File: config.mk
export PLATFORM = ihp-sg13g2
export DESIGN_NAME = data_cache
export DESIGN_NICKNAME = d
export VERILOG_FILES = /design/src/rtl/data_cache.sv
export SDC_FILE = /design/constraint.sdc
export NUM_CORES = 1
export LEC_CHECK = 0
export BUFFER_PORTS_ARGS = -buffer_cell sg13g2_buf_4
export CAP_MARGIN = 20
export CORE_AREA = 18 18 281 284
export DETAILED_ROUTE_END_ITERATION = 8
export DIE_AREA = 0 0 299 302
export PLACE_DENSITY = 0.83
export SLEW_MARGIN = 25
export SYNTH_ARGS = -nofsm -noshare
export SYNTH_HDL_FRONTEND = slang
export SYNTH_SLANG_ARGS = --single-unit
File: constraint.sdc
create_clock -name clk -period 2 [get_ports clk]
set_input_delay 0.4 -clock clk [delete_from_list [all_inputs] [get_ports clk]]
set_output_delay 0.4 -clock clk [all_outputs]
set_load 0.02 [all_outputs]
File: src/rtl/data_cache.sv
// Direct-mapped, write-through, no-write-allocate data cache with 4-word lines.
// Serves one load/store at a time and stalls the pipeline until cpu_done pulses.
module data_cache #(
    parameter int LINES = 4,
    parameter int WORD  = 16
) (
    input  logic              clk,
    input  logic              reset,
    input  logic              cpu_read,
    input  logic              cpu_write,
    input  logic [15:0]       cpu_addr,
    input  logic [WORD-1:0]   cpu_wdata,
    output logic [WORD-1:0]   cpu_rdata,
    output logic              cpu_done,
    output logic              cpu_stall,
    output logic              mem_req,
    output logic              mem_we,
    output logic [15:0]       mem_addr,
    output logic [WORD-1:0]   mem_wdata,
    input  logic [4*WORD-1:0] mem_rdata,
    input  logic              mem_ready,
    output logic [15:0]       hit_count,
    output logic [15:0]       miss_count
);
    localparam int IW = $clog2(LINES);
    localparam int TW = 16 - 2 - IW;

    typedef enum logic [2:0] {S_IDLE, S_LOOKUP, S_FILL, S_WTHRU, S_RESP} state_t;
    state_t r_state, w_state_next;

    logic [15:0]       r_addr;
    logic [WORD-1:0]   r_wdata;
    logic              r_is_write;
    logic [LINES-1:0]  r_valid;
    logic [TW-1:0]     r_tag [LINES];
    logic [WORD-1:0]   r_rdata;
    logic              r_done;
    logic              r_mem_req;
    logic              r_mem_we;
    logic [15:0]       r_mem_addr;
    logic [WORD-1:0]   r_mem_wdata;
    logic [15:0]       r_hits;
    logic [15:0]       r_misses;

    logic [IW-1:0]     w_index;
    logic [1:0]        w_offset;
    logic [TW-1:0]     w_tag;
    logic              w_hit;
    logic              w_fill;
    logic [4*WORD-1:0] w_line_rd;

    assign w_offset = r_addr[1:0];
    assign w_index  = r_addr[IW+1:2];
    assign w_tag    = r_addr[15:IW+2];
    assign w_hit    = r_valid[w_index] && (r_tag[w_index] == w_tag);
    assign w_fill   = (r_state == S_FILL) && mem_ready;

    assign cpu_rdata  = r_rdata;
    assign cpu_done   = r_done;
    assign cpu_stall  = (cpu_read | cpu_write) & ~r_done;
    assign mem_req    = r_mem_req;
    assign mem_we     = r_mem_we;
    assign mem_addr   = r_mem_addr;
    assign mem_wdata  = r_mem_wdata;
    assign hit_count  = r_hits;
    assign miss_count = r_misses;

    // One storage column per word of the line; a fill writes all four, a write hit only one.
    for (genvar gi = 0; gi < 4; gi++) begin : g_word
        logic [WORD-1:0] r_word [LINES];
        logic            w_wr_hit;

        assign w_wr_hit = (r_state == S_LOOKUP) && r_is_write && w_hit && (w_offset == 2'(gi));

        always_ff @(posedge clk) begin
            if (!reset && w_fill) begin
                r_word[w_index] <= mem_rdata[gi*WORD +: WORD];
            end else if (!reset && w_wr_hit) begin
                r_word[w_index] <= r_wdata;
            end
        end

        assign w_line_rd[gi*WORD +: WORD] = r_word[w_index];
    end

    always_ff @(posedge clk) begin
        if (!reset && w_fill) begin
            r_tag[w_index] <= w_tag;
        end
    end

    always_comb begin
        w_state_next = r_state;
        case (r_state)
            S_IDLE:   if (cpu_read || cpu_write) w_state_next = S_LOOKUP;
            S_LOOKUP: begin
                if (r_is_write)  w_state_next = S_WTHRU;
                else if (w_hit)  w_state_next = S_RESP;
                else             w_state_next = S_FILL;
            end
            S_FILL:   if (mem_ready) w_state_next = S_RESP;
            S_WTHRU:  if (mem_ready) w_state_next = S_RESP;
            S_RESP:   w_state_next = S_IDLE;
            default:  w_state_next = S_IDLE;
        endcase
    end

    always_ff @(posedge clk) begin
        if (reset) begin
            r_state     <= S_IDLE;
            r_valid     <= '0;
            r_addr      <= '0;
            r_wdata     <= '0;
            r_is_write  <= 1'b0;
            r_rdata     <= '0;
            r_done      <= 1'b0;
            r_mem_req   <= 1'b0;
            r_mem_we    <= 1'b0;
            r_mem_addr  <= '0;
            r_mem_wdata <= '0;
            r_hits      <= '0;
            r_misses    <= '0;
        end else begin
            r_state   <= w_state_next;
            r_done    <= (w_state_next == S_RESP);
            // Request stays up for the whole FILL/WTHRU stay and drops after mem_ready.
            r_mem_req <= (w_state_next == S_FILL) || (w_state_next == S_WTHRU);
            case (r_state)
                S_IDLE: begin
                    if (cpu_read || cpu_write) begin
                        r_addr     <= cpu_addr;
                        r_wdata    <= cpu_wdata;
                        r_is_write <= cpu_write;
                    end
                end
                S_LOOKUP: begin
                    if (w_hit) r_hits   <= r_hits + 16'd1;
                    else       r_misses <= r_misses + 16'd1;
                    if (r_is_write) begin
                        r_mem_we    <= 1'b1;
                        r_mem_addr  <= r_addr;
                        r_mem_wdata <= r_wdata;
                    end else if (w_hit) begin
                        r_rdata <= w_line_rd[w_offset*WORD +: WORD];
                    end else begin
                        r_mem_we   <= 1'b0;
                        r_mem_addr <= {r_addr[15:2], 2'b00};
                    end
                end
                S_FILL: begin
                    if (mem_ready) begin
                        r_valid[w_index] <= 1'b1;
                        r_rdata          <= mem_rdata[w_offset*WORD +: WORD];
                    end
                end
                default: ;
            endcase
        end
    end
endmodule

==> results of run 1 <==
-- final cells by class --
cell class                 count  area, um^2  share of cell area (%)
timing repair buffer         561        6880                    13.5
tie                          427        3100                    6.07
sequential                   427       20900                    41.0
multi-input combinational   1335       17100                    33.6
clock buffer                  66        2800                    5.48
inverter                      34         187                   0.366
-- stage by stage --
stage	hold WS (ps)	utilization [%]	instances
4_1_cts	202	71.4	2811
3_5_place_dp	277	67.0	2734
6_report	235	73.4	2850
2_1_floorplan	262	-	2529
3_3_place_gp	273	67.0	2734
5_1_grt	195	73.4	2850
-- kinds of logic after synthesis --
group | count (synthesis) | share of synthesized area [%]
AO/OA/AOI/OAI | 551 | 13.9
XOR/XNOR | 20 | 0.705
buffers and inverters | 340 | 8.68
flip-flops | 427 | 50.8
multiplexers | 200 | 13.8
other | 1 | 0.0176
AND/OR/NAND/NOR | 564 | 12.1
-- what timing repair did --
action	CTS	global route
setup buffers	11	39
pin swaps	9	137
setup endpoints to repair	301	308
gates resized for setup	20	208
-- registers in the layout (all words and copies together), names as in the netlist, named ones only --
register       flops
r_wdata           16
cpu_rdata         16
mem_wdata         16
r_valid            4
g_word.r_word    256
mem_req            1
mem_addr          16
r_state            2
r_is_write         1
hit_count         16
mem_we             1
miss_count        16
r_addr            16
r_tag             48
-- layer usage --
layer   vias to the layer above  GRT usage, %  part of all wire, %
Metal3                     1152          22.0                   43
Metal4                       75          1.50                  8.4
Metal1                     8964             -                    -
Metal5                        -         0.338                 0.77
Metal2                     9080          34.0                   48
-- power by group --
part | internal (uW) | switching, uW
combinational | 1960 | 1660
sequential | 13100 | 482
clock | 4440 | 2490
total | 19500 | 4630
-- worst max-delay path: stages, from the launching register on --
cell and delay (ps):
dfrbpq_2 210, buf_16 90, buf_1 80, mux4_1 230
xnor2_1 90, nand4_1 170, buf_2 140, a21oi_2 120
buf_8 140, buf_16 90, buf_16 70, nand4_1 210
buf_4 160, a21oi_2 80, a21o_1 80
-- final timing paths --
check,from,end,slack (ps),cells after the start
max,flip-flop,g_word[1].r_word[3][3]$_DFFE_PP_,-80,14
min,cpu_wdata[7],r_wdata[7]$_SDFFE_PP0P_,240,3
max reg2reg,flip-flop,g_word[1].r_word[3][3]$_DFFE_PP_,-80,14
min reg2reg,g_word[3].r_word[0][1]$_DFFE_PP_,g_word[3].r_word[0][1]$_DFFE_PP_,290,2
-- placed cells by master (no fill, tap or decap), drive strengths merged --
cell    count
nand3     114
nor2b      44
a21o      164
buf       627
and4        2
nor3       17
a221oi     16
inv        34
dfrbpq    427
nand2     188
nand4      78
or4         2
mux4      103
nand3b      5
nand2b      8
a21oi     238
mux2       97
tiehi     427
nor4        7
o21ai     124
or3        14
nor2       43
xor2        3
and3        1
a22oi       9
and2       37
xnor2      17
or2         4
==> impl_metrics.ini, run 1 <==
[synthesis]
syn_area_mm2 = 0.0412
netlist_top_cells_area = dfrbpq_1 (51%), mux4_1 (9.5%), a21oi_1 (5.2%)
ys_warn_count = 1
synth_area_leader_cell = dfrbpq_1
yosysMostFrequentCell = dfrbpq_1
syn_area_per_cell_um2 = 19.6
postSynthCellCount = 2103
synth_seq_cells = 427
seq_area_frac_synth_pct = 50.8
ys.flop_type = dfrbpq_1
synth_top_area_share_pct = 50.8
synthTopCellsByCount = dfrbpq_1 (427), a21oi_1 (237), nand2_1 (178)
yosysUniqueCellTypes = 36

[die]
die_h_um = 302
dieArea_mm2 = 0.0903
fp-row-count = 70
start_util_pct = 59.2
fp.coreArea_mm2 = 0.0695
fp.dieW_um = 299
io_pins = 185
taps = 0

[run_status]
status = complete, but fails checks
violations = setup timing

[routing]
wl_metal2_mm = 48.8
drt-pass1-iter-count = 5
drc_errors = 0
vias = 19300
metal3_wirelength_mm = 44.4
vias_per_cell = 6.76
wl_per_cell_um = 36.0
drt-initial-drc-count = 1748
ant_nets = 0
route.metal4.wl_mm = 8.61
totalWireLength_mm = 103

[flow_run]
cap_violations = 0

[pwr]
leakage_uw = 1.58
vdd_drop_max_mv = 7.68
power.total_uw = 24100
powerDensity_mw_per_mm2 = 472

[global_route]
grt_use_total_pct = 14.1
antenna_found_initial = 0
grt_pass1_wl_mm = 146
grt_overflow_total = 0
grt_max_degree = 9
grt_pass1_vias = 18600

[cells_and_area]
area_delta_synth_final_pct = 24.0
fillers = 2676
antenna_cells = 0
fin_area_mm2 = 0.0510
fin_nets = 2950
drive_gt1_share_pct = 19.0

[timing]
rsz0062_at_grt = true
fin_ws_ps = -82.5
drv_fanout = 0
tightest_slew_ps = 411
finalCriticalPeriod_ps = 2080
tns_ps = -2200
slew_headroom_pct = 83.6
fin_skew_ps = 18.0
hold_violations = 0
fmaxAchievable_mhz = 480
post-route-period-util_pct = 104
setup_viol = 95
drv_slew = 0

[placed_design]
dpl_worst_slack_ps = -230
portBuffers = 184
place_congestion = 0.562
placed_cell_area_mm2 = 0.0465
dp_hpwl_mm = 76.7

[cts]
cts_tree = done
clk_path_buf_depth = 3
numCtsBuffers = 63
htree_num_levels = 3
hold_buffers = 0
cts.clk_slew.worst_paths_ps = 30
root_buffer = buf_8
clock_latency_ps = 350
clkSinkCount = 427

[setup_path]
critPathMaxFanout = 8
required_ps = 2220
arrival_ps = 2310
crit_path_end_kind = flip-flop
worstSetupPathType = flip-flop to flip-flop
start_kind = flip-flop

[hold_path]
hp-class = primary input to flip-flop
(Power assumes the default switching activity.)
==> run 2: changes to the inputs <==
Settings changed: GPL_TIMING_DRIVEN set to 0.
==> impl_metrics.ini, run 2 (synthesis gave the netlist of run 1 again) <==
[run_status]
status = complete, but fails checks
violations = setup timing

[hold_path]
hp-class = primary input to flip-flop
hold_path_end = r_addr[6]$_SDFFE_PP0P_
hold_start = cpu_addr[6]
hold_path_depth = 3

[setup_path]
critPathMaxFanout = 8
crit_chain = buf_4 -> nor2b_1 -> nand3_1 -> buf_2 -> buf_4 -> nor3_1 -> buf_2 -> buf_2 -> buf_1 -> nand4_1 -> buf_2 -> a21oi_2 -> a21o_1
worstRegToRegCells = 13
reg2reg_slack_ps = -310
cp_slowest_stage_delay_ps = 250
r2r-start = r_state[0]$_SDFF_PP0_
required_ps = 2230
worstSetupPathType = flip-flop to flip-flop
reg2reg_to = g_word[1].r_word[2][7]$_DFFE_PP_
crit_path_end_kind = flip-flop
arrival_ps = 2540
crit_slowest_cell = nor3_1
start_kind = flip-flop
critPathMostFrequentCell = buf_2

[cells_and_area]
final_common_cell = tiehi
area_delta_synth_final_pct = 32.7
antenna_cells = 0
final_cell_mix = tiehi (427), dfrbpq_1 (425), buf_1 (252), buf_4 (213), nand2_1 (169)
fin_cells = 3032
reg_top3 = g_word.r_word x256, r_tag x48
largest_register_ffs = 256
regMostFlops = g_word.r_word
fin_nets = 3132
fillers = 2317
drive_gt1_share_pct = 23.1

[global_route]
grt_use_total_pct = 16.3
grt_pass1_vias = 19600
grt_overflow_total = 0
antenna_found_initial = 0
grt_pass1_wl_mm = 165
grt_max_degree = 9

[die]
fp.dieW_um = 299
io_pins = 185
fp-row-count = 70
start_util_pct = 59.2
fp.coreArea_mm2 = 0.0695
taps = 0
die_h_um = 302
dieArea_mm2 = 0.0903

[timing]
rsz0062_at_grt = true
drv_slew = 0
hold_violations = 0
post-route-period-util_pct = 115
setup_viol = 336
fin_ws_ps = -307
whs_ps = 225
fmaxAchievable_mhz = 433
tns_ps = -38620
tightest_slew_ps = 458
drv_fanout = 0
fin_skew_ps = 14.4
finalCriticalPeriod_ps = 2310
slew_headroom_pct = 81.8

[placed_design]
dpl_worst_slack_ps = -1150
placedCellCount = 2866
portBuffers = 182
place_congestion = 0.586
dp_hpwl_mm = 87.1

[routing]
ant_nets = 0
drt-pass1-iter-count = 5
vias = 21800
vias_per_cell = 7.19
totalWireLength_mm = 126
drt-initial-drc-count = 2581
drc_errors = 0
wl_per_cell_um = 41.4

[pwr]
clockPowerShare_pct = 28.0
powerDensity_mw_per_mm2 = 459
vdd_drop_max_mv = 9.60
p_int_uw = 19800
p_sw_uw = 5270
switching_share_pct = 21.0
leakage_uw = 1.46
seq_power_share_pct = 53.7
combPwrFrac_pct = 18.3

[cts]
clkSinkCount = 427
cts_tree = done
cts.clk_slew.worst_paths_ps = 30
clock_latency_ps = 360
root_buffer = buf_8
clk_path_buf_depth = 3
htree_num_levels = 3
numCtsBuffers = 63
hold_buffers = 0

[flow_run]
cap_violations = 0
## run 2: through the flow
step | util [%] | total power (uW) | instance area (um^2)
detailed placement | 69.1 | 17200 | 48000
global placement | 67.5 | 16900 | 46900
finish | 78.6 | 25100 | 54600
global route | 78.6 | 25500 | 54600
floorplan | - | 15800 | 44300
CTS | 76.3 | 24400 | 53000
## run 2: power groups by stage
| stage | registers, uW | logic [uW] | clock network, uW |
|---|---|---|---|
| 3_5_place_dp | 13500 | 3700 | 0 |
| 4_1_cts | 13400 | 4100 | 6900 |
| 2_1_floorplan | 13400 | 2410 | 0 |
| 5_1_grt | 13500 | 4730 | 7260 |
| 6_report | 13500 | 4590 | 7030 |
| 3_3_place_gp | 13400 | 3480 | 0 |
## run 2: area by class of cell
| class | instances | area (um^2) | share of cell area (%) |
|---|---|---|---|
| Multi-Input combinational cell | 1335 | 17300 | 31.8 |
| Sequential cell | 427 | 20900 | 38.3 |
| Buffer | 303 | 3860 | 7.08 |
| Clock buffer | 66 | 2800 | 5.12 |
| Inverter | 34 | 189 | 0.346 |
| Tie cell | 427 | 3100 | 5.68 |
| Timing Repair Buffer | 440 | 6390 | 11.7 |
## run 2: what timing repair did
item	4_1_cts	5_1_grt
gates cloned	0	0
resized for setup	303	144
setup endpoints to repair	349	368
setup buffers	39	65
pin swaps	85	140
## run 2: how the worst max path moves through the flow
stage / slack [ps] / from / cells past startpoint / end
detailed placement: -1150 / flip-flop / 17 / g_word[1].r_word[2][13]$_DFFE_PP_
finish: -310 / r_state[0]$_SDFF_PP0_ / 13 / g_word[1].r_word[2][7]$_DFFE_PP_
CTS: -110 / flip-flop / 16 / g_word[2].r_word[1][5]$_DFFE_PP_
floorplan: 270 / flip-flop / 11 / cpu_rdata[10]$_SDFFE_PP0P_
global route: -340 / r_addr[13]$_SDFFE_PP0P_ / 15 / g_word[2].r_word[1][6]$_DFFE_PP_
global placement: -100 / flip-flop / 9 / cpu_rdata[7]$_SDFFE_PP0P_
## run 2: worst max-delay path: cells and delay by family, from the launching register on
family	cells	cell delay [ps]
DFF	1	170
buffers and inverters	7	1060
AOI/OAI and AO/OA	2	170
and+or+nand+nor	4	770
## run 2: metal layers
layer   wire [um]  up-vias  part of all wire, %  GRT usage [%]
Metal5       1890        -                  1.5          0.361
Metal4      17400      161                   14           2.76
Metal3      50400     1957                   40           24.6
Metal2      55900    10300                   45           39.5
Metal1          -     9354                    -              -
==> run 3: changes to the inputs <==
Settings changed: CORE_AREA 18 18 281 284 to 18 18 296 271, DIE_AREA 0 0 299 302 to 0 0 314 289.
==> impl_metrics.ini, run 3 (synthesis gave the netlist of run 1 again) <==
[die]
io_pins = 185
fp.dieW_um = 314
fp.coreArea_mm2 = 0.0692
dieArea_mm2 = 0.0907
start_util_pct = 59.5
die_h_um = 289
taps = 0
fp-row-count = 66

[timing]
drv_slew = 0
fin_skew_ps = 13.3
slew_headroom_pct = 79.7
hold_violations = 0
drv_fanout = 0
whs_ps = 288
post-route-period-util_pct = 115
rsz0062_at_grt = true
fin_ws_ps = -299
finalCriticalPeriod_ps = 2300
setup_viol = 324
fmaxAchievable_mhz = 435
tightest_slew_ps = 510

[placed_design]
place_congestion = 0.593
dp_hpwl_mm = 86.9
portBuffers = 182
dpl_worst_slack_ps = -1120

[global_route]
antenna_found_initial = 0
grt_max_degree = 9
grt_pass1_vias = 20100
grt_use_total_pct = 16.5
grt_pass1_wl_mm = 170
grt_overflow_total = 0

[cts]
clk_path_buf_depth = 3
clkSinkCount = 427
numCtsBuffers = 63
root_buffer = buf_16
clock_latency_ps = 290
htree_num_levels = 3
cts.clk_slew.worst_paths_ps = 30
cts_tree = done

[routing]
wl_per_cell_um = 45.6
vias_per_cell = 7.57
drt-pass1-iter-count = 6
ant_nets = 0
vias = 23000
totalWireLength_mm = 138
drc_errors = 0
drt-initial-drc-count = 3095

[pwr]
powerDensity_mw_per_mm2 = 465
leakage_uw = 1.44
vdd_drop_max_mv = 8.51

[cells_and_area]
reg_top3 = g_word.r_word x256, r_tag x48
area_delta_synth_final_pct = 35.7
regMostFlops = g_word.r_word
largest_register_ffs = 256
drive_gt1_share_pct = 24.6
multi_input_area_mm2 = 0.0175
fin_nets = 3134
antenna_cells = 0
final_common_cell = tiehi
final_cell_mix = tiehi (427), dfrbpq_1 (425), buf_1 (256), buf_4 (222), a21o_1 (162)
register_area_mm2 = 0.0209
fillers = 2036

[setup_path]
required_ps = 2170
crit_slowest_cell = buf_1
arrival_ps = 2470
cp_slowest_stage_delay_ps = 240
worstSetupPathType = flip-flop to flip-flop
critPathMaxFanout = 8
cp_top_family = buffers and inverters
crit_path_end_kind = flip-flop
worst-path-buf-inv = 6
start_kind = flip-flop
crit_chain = buf_1 -> nor2b_1 -> nand3_1 -> buf_2 -> nor3_1 -> buf_1 -> buf_2 -> buf_1 -> nand4_1 -> buf_2 -> a21oi_1 -> a21o_1

[run_status]
violations = setup timing
status = complete, but fails checks

[flow_run]
cap_violations = 0

[hold_path]
hp-class = flip-flop to flip-flop
==> run 3: routing by layer <==
metal	vias to the layer above	wire length [um]	GRT usage, %
Metal1	9369	-	-
Metal2	10900	59300	38.6
Metal3	2431	54200	24.9
Metal4	265	22800	3.89
Metal5	-	2180	0.351
==> run 3: worst paths after layout <==
check	cells after the start	start	endpoint	slack, ps
max reg2reg	12	r_state[2]$_SDFF_PP0_	g_word[2].r_word[0][9]$_DFFE_PP_	-300
min reg2reg	2	r_tag[0][10]$_DFFE_PP_	r_tag[0][10]$_DFFE_PP_	290
max	12	r_state[2]$_SDFF_PP0_	g_word[2].r_word[0][9]$_DFFE_PP_	-300
min	2	r_tag[0][10]$_DFFE_PP_	r_tag[0][10]$_DFFE_PP_	290
==> run 3: layout make-up <==
cell class / count / area share, %
Buffer: 280 / 6.57
Timing Repair Buffer: 465 / 13.4
Sequential cell: 427 / 37.5
Inverter: 34 / 0.338
Multi-Input combinational cell: 1335 / 31.3
Clock buffer: 66 / 5.36
Tie cell: 427 / 5.55
==> run 3: per-stage QoR <==
stage | cell area (um^2) | total power [uW] | TNS (ps) | utilization, % | std cells
2_1_floorplan | 44300 | 15800 | 0 | - | 2529
3_3_place_gp | 46900 | 16800 | -16150 | 67.7 | 2711
3_5_place_dp | 48000 | 17100 | -251050 | 69.4 | 2866
4_1_cts | 53900 | 25000 | -9680 | 77.9 | 2984
5_1_grt | 55900 | 26300 | -77130 | 80.7 | 3034
6_report | 55900 | 26000 | -54730 | 80.7 | 3034
==> run 3: timing repair <==
item | CTS | global route
gates cloned | 0 | 0
setup endpoints to repair | 337 | 382
pin swaps | 172 | 170
setup buffers | 66 | 65
gates resized for setup | 385 | 163
hold buffers | 0 | 0
==> run 3: worst min-delay path, cell delays in order (launching register included) <==
cell      delay (ps)
dfrbpq_1         180
nand2_1           40
o21ai_1           40
==> run 3: power by group <==
| group | switching [uW] | internal, uW |
|---|---|---|
| sequential | 440 | 13100 |
| combinational | 2400 | 2570 |
| clock | 2720 | 4800 |
